**src/rtl/rf_dump.sv**
```systemverilog
// Register-file debug readout: walks a (possibly wrapping) address range through
// one read port and streams {addr, data} words over a valid/ready handshake.
module rf_dump #(
  parameter int ADDR_W = 4,
  parameter int DATA_W = 16
) (
  input  logic              clk,
  input  logic              rst_n,
  input  logic              start,
  input  logic              abort,
  input  logic [ADDR_W-1:0] first_addr,
  input  logic [ADDR_W-1:0] last_addr,
  output logic [ADDR_W-1:0] rf_r_addr,
  input  logic [DATA_W-1:0] rf_rdata,
  output logic              out_valid,
  input  logic              out_ready,
  output logic [DATA_W-1:0] out_data,
  output logic [ADDR_W-1:0] out_addr,
  output logic              busy,
  output logic              done
);

  typedef enum logic [1:0] {IDLE, ISSUE, SEND} state_t;

  localparam logic [ADDR_W-1:0] ADDR_ONE = {{(ADDR_W-1){1'b0}}, 1'b1};

  state_t            state, state_nxt;
  logic [ADDR_W-1:0] cur_addr, cur_nxt;
  logic [ADDR_W-1:0] last_q, last_nxt;
  logic [ADDR_W-1:0] oaddr_nxt;
  logic [DATA_W-1:0] odata_nxt;
  logic              ovld_nxt, done_nxt;

  always_ff @(posedge clk or negedge rst_n) begin
    if (!rst_n) begin
      state     <= IDLE;
      cur_addr  <= '0;
      last_q    <= '0;
      out_valid <= 1'b0;
      out_data  <= '0;
      out_addr  <= '0;
      done      <= 1'b0;
    end else begin
      state     <= state_nxt;
      cur_addr  <= cur_nxt;
      last_q    <= last_nxt;
      out_valid <= ovld_nxt;
      out_data  <= odata_nxt;
      out_addr  <= oaddr_nxt;
      done      <= done_nxt;
    end
  end

  always_comb begin
    state_nxt = state;
    cur_nxt   = cur_addr;
    last_nxt  = last_q;
    ovld_nxt  = out_valid;
    odata_nxt = out_data;
    oaddr_nxt = out_addr;
    done_nxt  = 1'b0;
    case (state)
      IDLE: begin
        if (start) begin
          last_nxt  = last_addr;
          cur_nxt   = first_addr;
          state_nxt = ISSUE;
        end
      end
      ISSUE: begin
        if (abort) begin
          ovld_nxt  = 1'b0;
          state_nxt = IDLE;
        end else begin
          // R0 storage is never written and may hold garbage; it reads as zero
          odata_nxt = (cur_addr == '0) ? '0 : rf_rdata;
          oaddr_nxt = cur_addr;
          ovld_nxt  = 1'b1;
          state_nxt = SEND;
        end
      end
      SEND: begin
        if (abort) begin
          ovld_nxt  = 1'b0;
          state_nxt = IDLE;
        end else if (out_valid && out_ready) begin
          ovld_nxt = 1'b0;
          if (cur_addr == last_q) begin
            done_nxt  = 1'b1;
            state_nxt = IDLE;
          end else begin
            cur_nxt   = cur_addr + ADDR_ONE;
            state_nxt = ISSUE;
          end
        end
      end
      default: begin
        ovld_nxt  = 1'b0;
        state_nxt = IDLE;
      end
    endcase
  end

  assign busy      = (state != IDLE);
  assign rf_r_addr = cur_addr;

endmodule

```
**config.mk**
```make
export PLATFORM = ihp-sg13g2
export DESIGN_NAME = rf_dump
export DESIGN_NICKNAME = d
export VERILOG_FILES = /design/src/rtl/rf_dump.sv
export SDC_FILE = /design/constraint.sdc
export NUM_CORES = 1
export LEC_CHECK = 0
export BUFFER_PORTS_ARGS = -buffer_cell sg13g2_buf_2
export CORE_MARGIN = 20
export CORE_UTILIZATION = 49
export CTS_CLUSTER_DIAMETER = 200
export DETAILED_ROUTE_END_ITERATION = 10
export GPL_ROUTABILITY_DRIVEN = 0
export PLACE_DENSITY = 0.79
export SYNTH_ARGS = -nofsm -noshare
export SYNTH_HDL_FRONTEND = slang
export SYNTH_SLANG_ARGS = --single-unit
```
**constraint.sdc**
```tcl
create_clock -name clk -period 1.12 [get_ports clk]
set_input_delay 0.056 -clock clk [delete_from_list [all_inputs] [get_ports clk]]
set_output_delay 0.056 -clock clk [all_outputs]
set_load 0.02 [all_outputs]
```
==> impl_metrics.json, run 1 <==
{
  "grt_util_all_layers": 0.0650,
  "utilization": 0.688,
  "holdWs_ns": 0.0224,
  "power_density_nw_per_um2": 1300,
  "critPathMaxStageDelay_ns": 0.26,
  "drv_cap": 0,
  "r2r_start": "rf_r_addr[1]",
  "fin_skew_ns": 0.00534,
  "first_global_vias": 1302,
  "nets": 250,
  "final_cells": 219,
  "min_path_type": "in -> reg",
  "cts_tree": "done",
  "die_x_microns": 112,
  "crit_arrival_ns": 1.15,
  "synthCells": 136,
  "ir_drop_v": 0.00734,
  "placed_cells": 205,
  "hold_viol": 0,
  "worstSetupPathType": "reg -> reg",
  "reg2reg_slack_ns": 0.06,
  "worstSetupStartpointType": "flop",
  "syn_area_per_cell_sq_um": 18.7,
  "min_period_over_period": 0.949,
  "synth_area_sq_um": 2540,
  "clock_latency_ns": 0.21,
  "max_slew_margin": 0.907,
  "setup-violations-final": 0,
  "fmax_ghz": 0.941,
  "dp_hpwl_microns": 4570,
  "clkTransAtPathRegs_ns": 0.04,
  "drc": 0,
  "post-route-min-period_ns": 1.06,
  "synth_area_leaders": "dfrbpq_1 (62%), a22oi_1 (8.1%), mux2_1 (5.0%), inv_1 (4.9%), nand2_1 (2.9%)",
  "tns_ns": 0,
  "cts_buffers": 9,
  "tightestPinTransition_ns": 0.233,
  "clock-root-buffer": "buf_4",
  "dieArea_sq_um": 12600,
  "outcome": "complete, no violations",
  "synth.top_cell.area_share": 0.616,
  "cts.htree.levels": 3,
  "grt_pass1_wl_microns": 8630,
  "firstDrtPassIters": 4,
  "synth_cell_types": 24,
  "antenna_found_initial": 0,
  "p_leak_nw": 116,
  "critPathMaxFanout": 6,
  "area_growth_pct": 31.6,
  "port_buffers": 55,
  "gr-total-overflow": 0,
  "slowest_stage": "dfrbpq_1",
  "synth.most_common_cell": "dfrbpq_1",
  "grt_max_degree": 9,
  "ioPinCount": 56,
  "ys.flop_type": "dfrbpq_1",
  "via_per_inst": 5.82,
  "taps": 0,
  "required_ns": 1.21,
  "cts_sinks": 32,
  "wl_per_cell_microns": 26.5,
  "vias": 1275,
  "core_sq_um": 4870,
  "min_to": "out_data[4]",
  "synth_area_leader_cell": "dfrbpq_1",
  "synth_commonest_cells": "dfrbpq_1 (32), inv_1 (23), a22oi_1 (19)",
  "hold_path.startpoint": "rf_rdata[4]",
  "ys_seq_area_frac": 0.616,
  "end_kind": "flop",
  "start_util": 0.523,
  "antenna_cells": 0,
  "r2r_cells": 6,
  "r2r-end": "rf_r_addr[0]",
  "drv_slew": 0,
  "wl_microns": 5810,
  "num_rows": 18,
  "syn-num-nets": 165,
  "clock_path_buffers": 2,
  "die_y_microns": 112,
  "path_cells": "xnor2_1, nand4_1, buf_1, nand2_1, a21o_1, a22oi_1",
  "drt_iter0_markers": 65,
  "yosysWarnings": 1,
  "holdPathStages": 3,
  "antenna_violating_nets_post_route": 0,
  "synth_seq_cells": 32,
  "drv_fanout": 0,
  "final_layout_size_suffix_gt1_frac": 0.333,
  "total_power_mw": 4.35
}
cell usage in the layout, fill, tap and decap left out, drive strengths merged, types with 2 or more instances in the layout:
master,Yosys,routed
o21ai,7,7
nor3,2,2
mux2,7,7
inv,23,23
a21o,2,2
a22oi,19,19
nand2b,4,4
nand2,11,11
nor2b,2,2
dfrbpq,32,32
nor4,2,2
buf,3,85
a21oi,2,2
nor2,8,8
xnor2,4,4
nand4,3,3
cell families (layout without fill, tap and decap cells):
group,after synthesis,in the layout,share of synthesized area
xor+xnor,4,4,0.0228
compound gates,31,31,0.129
simple gates,36,36,0.123
buf+inv,26,109,0.0585
flops,32,32,0.616
mux,7,7,0.0499
where the power goes:
part / total, mW / switching (mW) / internal, mW
clock: 0.549 / 0.256 / 0.293
sequential: 2.43 / 0.209 / 2.22
combinational: 1.37 / 0.774 / 0.596
total: 4.35 / 1.24 / 3.11
registers in the layout, summed over array words and instances (netlist names):
register   cells
done           1
state          2
out_data      16
out_addr       4
out_valid      1
last_q         4
rf_r_addr      4
cell type report:
type,count,area [sq um]
timing repair buffer,77,679
clock buffer,9,131
fill,238,1520
sequential,32,1570
multi-input combinational,78,844
inverter,23,125
through the flow:
stage          setup WS, ns  area, sq um
2_1_floorplan        0.0210         2540
3_3_place_gp         0.0800         3140
3_5_place_dp        -0.0106         3140
4_1_cts             0.00671         3300
5_1_grt             -0.0113         3350
6_report             0.0573         3350
per-layer routing:
metal / part of all wire / global-route usage / vias up / wire length [microns]
Metal1: - / - / 658 / -
Metal2: 0.60 / 0.183 / 594 / 3480
Metal3: 0.39 / 0.0895 / 23 / 2260
Metal4: 0.013 / 0 / 0 / 74
Metal5: 0 / 0 / - / 0
repair_timing:
| item | CTS | global route |
|---|---|---|
| endpoints found under the setup margin | 7 | 18 |
| setup buffers | 0 | 4 |
| cloned | 0 | 0 |
| pin swaps | 0 | 4 |
| hold endpoints to repair | 2 | 0 |
| resized for setup | 1 | 4 |
| hold buffers | 1 | 0 |
worst max-delay path, delay by kind of cell (launching register included):
kind,cells,cell delay [ns]
flops,1,0.26
buf+inv,1,0.15
xor+xnor,1,0.13
simple gates,2,0.20
compound gates,2,0.21
how the worst max path moves through the flow:
stage | start | endpoint | slack [ns]
2_1_floorplan | rf_r_addr[0] | rf_r_addr[3] | 0.02
3_3_place_gp | rf_r_addr[1] | out_data[8] | 0.08
3_5_place_dp | rf_r_addr[1] | out_data[8] | -0.01
4_1_cts | state[0] | out_data[8] | 0.007
5_1_grt | rf_r_addr[1] | rf_r_addr[0] | -0.01
6_report | rf_r_addr[1] | rf_r_addr[0] | 0.06
Note: power is estimated with default switching activity, not from simulation.
==> run 2: changes to the inputs <==
--- a/config.mk
+++ b/config.mk
@@ -6,12 +6,15 @@
 export NUM_CORES = 1
 export LEC_CHECK = 0
 export BUFFER_PORTS_ARGS = -buffer_cell sg13g2_buf_2
+export CELL_PAD_IN_SITES_DETAIL_PLACEMENT = 2
+export CELL_PAD_IN_SITES_GLOBAL_PLACEMENT = 2
+export CORE_ASPECT_RATIO = 1.75
 export CORE_MARGIN = 20
-export CORE_UTILIZATION = 49
+export CORE_UTILIZATION = 29
 export CTS_CLUSTER_DIAMETER = 200
 export DETAILED_ROUTE_END_ITERATION = 10
 export GPL_ROUTABILITY_DRIVEN = 0
-export PLACE_DENSITY = 0.79
+export PLACE_DENSITY = 0.76
 export SYNTH_ARGS = -nofsm -noshare
 export SYNTH_HDL_FRONTEND = slang
 export SYNTH_SLANG_ARGS = --single-unit
==> constraint.sdc (replaced) <==
create_clock -name clk -period 0.9 [get_ports clk]
set_input_delay 0.045 -clock clk [delete_from_list [all_inputs] [get_ports clk]]
set_output_delay 0.045 -clock clk [all_outputs]
set_load 0.02 [all_outputs]
==> run 2 against run 1 <==
The run now ends with negative setup slack unresolved. Die area rose by 45%. Count of clock-buffer cells in the layout up 7. Cell count up 24%. Sequential power increased by 24%. Design area grew 19%. Global-route usage down 0.77 points. Sequential cell count is the same. Critical endpoint is now rf_r_addr[2]. Largest power group unchanged.
==> impl_metrics.json, run 2 (synthesis results as in run 1) <==
{
  "grtUsagemetal2": 0.166,
  "dp_hpwl_microns": 5570,
  "grt_max_degree": 9,
  "ioPinCount": 56,
  "fmax_ghz": 1.00,
  "grt_util_all_layers": 0.0573,
  "firstDrtPassIters": 4,
  "antenna_cells": 0,
  "r2r-end": "rf_r_addr[2]",
  "via_per_inst": 5.16,
  "max_slew_margin": 0.908,
  "power_density_nw_per_um2": 1500,
  "post-route-min-period_ns": 0.998,
  "pre_cts_slack_ns": -0.102,
  "end_kind": "flop",
  "r2r_cells": 7,
  "largest_reg_flops": 16,
  "min_path_type": "in -> reg",
  "clkTransAtPathRegs_ns": 0.04,
  "holdPathStages": 3,
  "drt_iter0_markers": 60,
  "nets": 296,
  "required_ns": 0.99,
  "hold_path.startpoint": "rf_rdata[4]",
  "place_area_sq_um": 3400,
  "clock_path_buffers": 2,
  "outcome": "finished with violations",
  "grt_pass1_wl_microns": 10700,
  "reg2reg_slack_ns": -0.1,
  "total_power_mw": 6.00,
  "setup-violations-final": 6,
  "cts_buffers": 9,
  "start_util": 0.298,
  "tightestPinTransition_ns": 0.230,
  "core_sq_um": 8530,
  "drv_slew": 0,
  "drv_cap": 0,
  "p_leak_nw": 301,
  "crit_arrival_ns": 1.09,
  "largest_register": "out_data",
  "tns_ns": -0.340,
  "grt_util_metal3": 0.0758,
  "ir_drop_v": 0.0133,
  "drv_fanout": 0,
  "die_x_microns": 111,
  "taps": 0,
  "worstSetupStartpointType": "flop",
  "intPower_mw": 4.27,
  "holdWs_ns": 0.0101,
  "area_growth_pct": 57.2,
  "antenna_found_initial": 0,
  "cts_tree": "done",
  "finish.instance_area_sq_um": 4000,
  "layout_common_cells": "buf_2 (62), buf_1 (46), dfrbpq_1 (23)",
  "drc": 0,
  "port_buffers": 55,
  "final_layout_size_suffix_gt1_frac": 0.360,
  "power_frac_seq": 0.503,
  "final_cells": 272,
  "min_period_over_period": 1.11,
  "num_rows": 32,
  "clock_latency_ns": 0.23,
  "fin_skew_ns": 0.00672,
  "utilization": 0.469,
  "clkPwrFrac": 0.134,
  "netSwitchingFraction": 0.289,
  "clock-root-buffer": "buf_4",
  "power_frac_comb": 0.363,
  "min_to": "out_data[4]",
  "worst_slack_ns": -0.0975,
  "busiest_layer": "Metal2",
  "vias": 1404,
  "rsz0062_at_grt": "yes",
  "cts_sinks": 32,
  "switchingPower_mw": 1.73,
  "critPathMaxFanout": 4,
  "wl_microns": 7460,
  "cts.htree.levels": 3,
  "wl_per_cell_microns": 27.4,
  "gr-total-overflow": 0,
  "dieArea_sq_um": 18200,
  "violations": "negative setup slack",
  "first_global_vias": 1496,
  "placed_cells": 232,
  "hold_viol": 0,
  "grt.metal4_usage": 0,
  "die_y_microns": 164,
  "antenna_violating_nets_post_route": 0,
  "r2r_start": "last_q[0]",
  "layout_commonest_cell": "buf_2",
  "worstSetupPathType": "reg -> reg"
}
run 2: cell count changes in the layout (fill, tap and decap cells not counted), moves of 5 or more:
cell,delta
buf_8,+5
dfrbpq_2,+8
dfrbpq_1,-8
buf_2,+5
dlygate4sd3_1,+14
buf_1,+28
run 2: power by group through the flow:
stage	registers, mW	logic [mW]	clock network, mW
after floorplan	3.32	0.660	0
after global placement	3.00	1.92	0
after detailed placement	3.02	1.96	0
after CTS	3.01	2.07	0.825
after global routing	3.06	2.37	0.902
final	3.02	2.18	0.803
run 2: worst max-delay path by stage:
stage	cells after the start	end	slack, ns	from
2_1_floorplan	5	rf_r_addr[2]	-0.09	rf_r_addr[2]
3_3_place_gp	5	rf_r_addr[1]	-0.10	state[1]
3_5_place_dp	5	rf_r_addr[1]	-0.10	state[1]
4_1_cts	6	rf_r_addr[1]	-0.11	rf_r_addr[0]
5_1_grt	7	rf_r_addr[2]	-0.18	rf_r_addr[0]
6_report	7	rf_r_addr[2]	-0.1	last_q[0]
run 2: worst max-delay path, stage by stage, from the launching register on:
cell and delay [ns]:
dfrbpq_2 0.20, xnor2_1 0.09, nand4_1 0.12, buf_2 0.12, and4_2 0.12, buf_1 0.07
a21o_1 0.10, o21ai_1 0.04
run 2: repair_timing:
| item | in CTS | in global routing |
|---|---|---|
| gates resized for setup | 8 | 17 |
| hold buffers | 11 | 4 |
| endpoints found under the setup margin | 27 | 27 |
| pin swaps | 7 | 22 |
| hold endpoints to repair | 12 | 4 |
| setup buffers | 4 | 9 |
run 2: layer usage:
| metal | vias to the layer above | wire length (microns) |
|---|---|---|
| Metal1 | 763 | - |
| Metal2 | 635 | 4570 |
| Metal3 | 6 | 2860 |
| Metal4 | 0 | 31 |
| Metal5 | - | 0 |
run 2: final cells by class:
class	count	area, sq um
multi-input combinational	78	867
sequential	32	1580
timing repair buffer	123	1240
clock buffer	16	181
fill	575	4540
inverter	23	129
==> run 3: changes to the inputs <==
--- a/config.mk
+++ b/config.mk
@@ -10,11 +10,11 @@
 export CELL_PAD_IN_SITES_GLOBAL_PLACEMENT = 2
 export CORE_ASPECT_RATIO = 1.75
 export CORE_MARGIN = 20
-export CORE_UTILIZATION = 29
+export CORE_UTILIZATION = 32
 export CTS_CLUSTER_DIAMETER = 200
 export DETAILED_ROUTE_END_ITERATION = 10
 export GPL_ROUTABILITY_DRIVEN = 0
-export PLACE_DENSITY = 0.76
+export PLACE_DENSITY = 0.8
 export SYNTH_ARGS = -nofsm -noshare
 export SYNTH_HDL_FRONTEND = slang
 export SYNTH_SLANG_ARGS = --single-unit
==> constraint.sdc (replaced) <==
create_clock -name clk -period 1.01 [get_ports clk]
set_input_delay 0.0505 -clock clk [delete_from_list [all_inputs] [get_ports clk]]
set_output_delay 0.0505 -clock clk [all_outputs]
set_load 0.02 [all_outputs]
==> run 3 against run 2 <==
The run still ends with negative setup slack unresolved. Critical path depth decreased by 1. Maximum frequency shrank 3.2%. Worst hold slack about the same. Combinational power is 22% lower. Core utilization rose by 0.88 points. Clock skew down 0.0032 ns. Largest cell class unchanged.
==> impl_metrics.json, run 3 (synthesis results as in run 1) <==
{
  "end_kind": "flop",
  "total_power_mw": 5.11,
  "worst_slack_ns": -0.0201,
  "drc": 0,
  "fmax_ghz": 0.971,
  "grt_util_all_layers": 0.0604,
  "hold_path.startpoint": "rf_rdata[4]",
  "tightestPinTransition_ns": 0.230,
  "drt_iter0_markers": 71,
  "wl_metal4_microns": 135,
  "netSwitchingFraction": 0.291,
  "antenna_found_initial": 0,
  "die_x_microns": 107,
  "clock-root-buffer": "buf_4",
  "drv_fanout": 0,
  "critPathMaxFanout": 3,
  "core_sq_um": 7620,
  "pre_cts_slack_ns": -0.118,
  "post-route-min-period_ns": 1.03,
  "r2r_cells": 6,
  "cts_tree": "done",
  "grt_pass1_wl_microns": 10600,
  "grt_max_degree": 9,
  "min_period_over_period": 1.02,
  "wl_microns": 7070,
  "drt-metal2-wl_microns": 3970,
  "antenna_cells": 0,
  "required_ns": 1.10,
  "wl_per_cell_microns": 29.0,
  "die_y_microns": 158,
  "crit_arrival_ns": 1.12,
  "first_global_vias": 1456,
  "intPower_mw": 3.62,
  "gr-total-overflow": 0,
  "holdPathStages": 3,
  "ioPinCount": 56,
  "reg2reg_slack_ns": -0.02,
  "port_buffers": 55,
  "via_per_inst": 5.49,
  "dieArea_sq_um": 17000,
  "fin_skew_ns": 0.00354,
  "cts.htree.levels": 3,
  "final_cells": 244,
  "layout_commonest_cell": "buf_2",
  "largest_register": "out_data",
  "start_util": 0.334,
  "power_density_nw_per_um2": 1400,
  "drv_slew": 0,
  "worstSetupPathType": "reg -> reg",
  "power_frac_comb": 0.332,
  "vias": 1340,
  "num_rows": 30,
  "r2r-end": "rf_r_addr[2]",
  "switchingPower_mw": 1.49,
  "power_frac_seq": 0.527,
  "setup-violations-final": 3,
  "clkPwrFrac": 0.140,
  "largest_reg_flops": 16,
  "violations": "negative setup slack",
  "min_to": "out_data[4]",
  "wl_metal3_microns": 2970,
  "holdWs_ns": 0.0105,
  "antenna_violating_nets_post_route": 0,
  "cts_sinks": 32,
  "worstSetupStartpoint": "rf_r_addr[0]",
  "cts_buffers": 9,
  "clock_latency_ns": 0.22,
  "max_slew_margin": 0.908,
  "outcome": "finished with violations",
  "p_leak_nw": 265,
  "worstSetupStartpointType": "flop",
  "ir_drop_v": 0.0112,
  "clkTransAtPathRegs_ns": 0.04,
  "drv_cap": 0,
  "hold_viol": 0,
  "min_path_type": "in -> reg",
  "r2r_start": "rf_r_addr[0]",
  "area_growth_pct": 43.0,
  "firstDrtPassIters": 4,
  "final_layout_size_suffix_gt1_frac": 0.357,
  "clock_path_buffers": 2,
  "taps": 0,
  "placed_cells": 210,
  "nets": 268,
  "layout_common_cells": "buf_2 (62), buf_1 (30), dfrbpq_1 (25)",
  "dp_hpwl_microns": 5480,
  "rsz0062_at_grt": "yes"
}
[run 3: cell types whose count changed in the layout (fill, tap and decap cells not counted), sizes merged]
cell,previous run,this run
buf,124,103
dlygate4sd3,15,8
[run 3: how the worst max path moves through the flow]
stage / endpoint / slack (ns) / cells after the start
after CTS: rf_r_addr[2] / -0.03 / 6
after detailed placement: rf_r_addr[1] / -0.12 / 5
after global routing: rf_r_addr[1] / -0.1 / 4
after floorplan: rf_r_addr[2] / 0.007 / 5
after global placement: rf_r_addr[1] / -0.006 / 5
final: rf_r_addr[2] / -0.02 / 6
[run 3: repair_timing]
| action | CTS | global route |
|---|---|---|
| setup buffers | 8 | 2 |
| endpoints found under the hold margin | 5 | 3 |
| hold buffers | 5 | 3 |
| endpoints found under the setup margin | 17 | 20 |
| pin swaps | 6 | 3 |
| gates resized for setup | 5 | 6 |
[run 3: worst max-delay path: stages, from the launching register on]
cell	delay (ns)
dfrbpq_2	0.20
xnor2_1	0.09
nand4_1	0.19
and4_1	0.17
buf_2	0.09
a21o_1	0.10
o21ai_1	0.04
[run 3: power by group through the flow]
| stage | Combinational (mW) | Sequential (mW) | Clock [mW] |
|---|---|---|---|
| after detailed placement | 1.61 | 2.70 | 0 |
| final | 1.70 | 2.69 | 0.717 |
| after global placement | 1.55 | 2.67 | 0 |
| after CTS | 1.67 | 2.69 | 0.737 |
| after global routing | 1.85 | 2.74 | 0.802 |
| after floorplan | 0.576 | 2.96 | 0 |
[run 3: stage by stage]
step | utilization | setup TNS [ns] | area [sq um]
after global routing | 0.477 | -0.736 | 3640
after detailed placement | 0.422 | -0.191 | 3220
after global placement | 0.422 | -0.00587 | 3220
final | 0.477 | -0.0505 | 3640
after floorplan | - | 0 | 2550
after CTS | 0.466 | -0.0634 | 3550
[run 3: final cells by class]
cell class              instances  area [sq um]
flip-flops and latches         32          1580
fillers                       500          3980
inverters                      23           127
repair buffers                 95           898
clock buffers                  16           181
multi-input cells              78           851
[run 3: metal layers]
layer,global-route usage,vias up,part of all wire
Metal1,-,708,-
Metal2,0.161,605,0.56
Metal3,0.0885,27,0.42
Metal4,0,0,0.019
Metal5,0,-,0
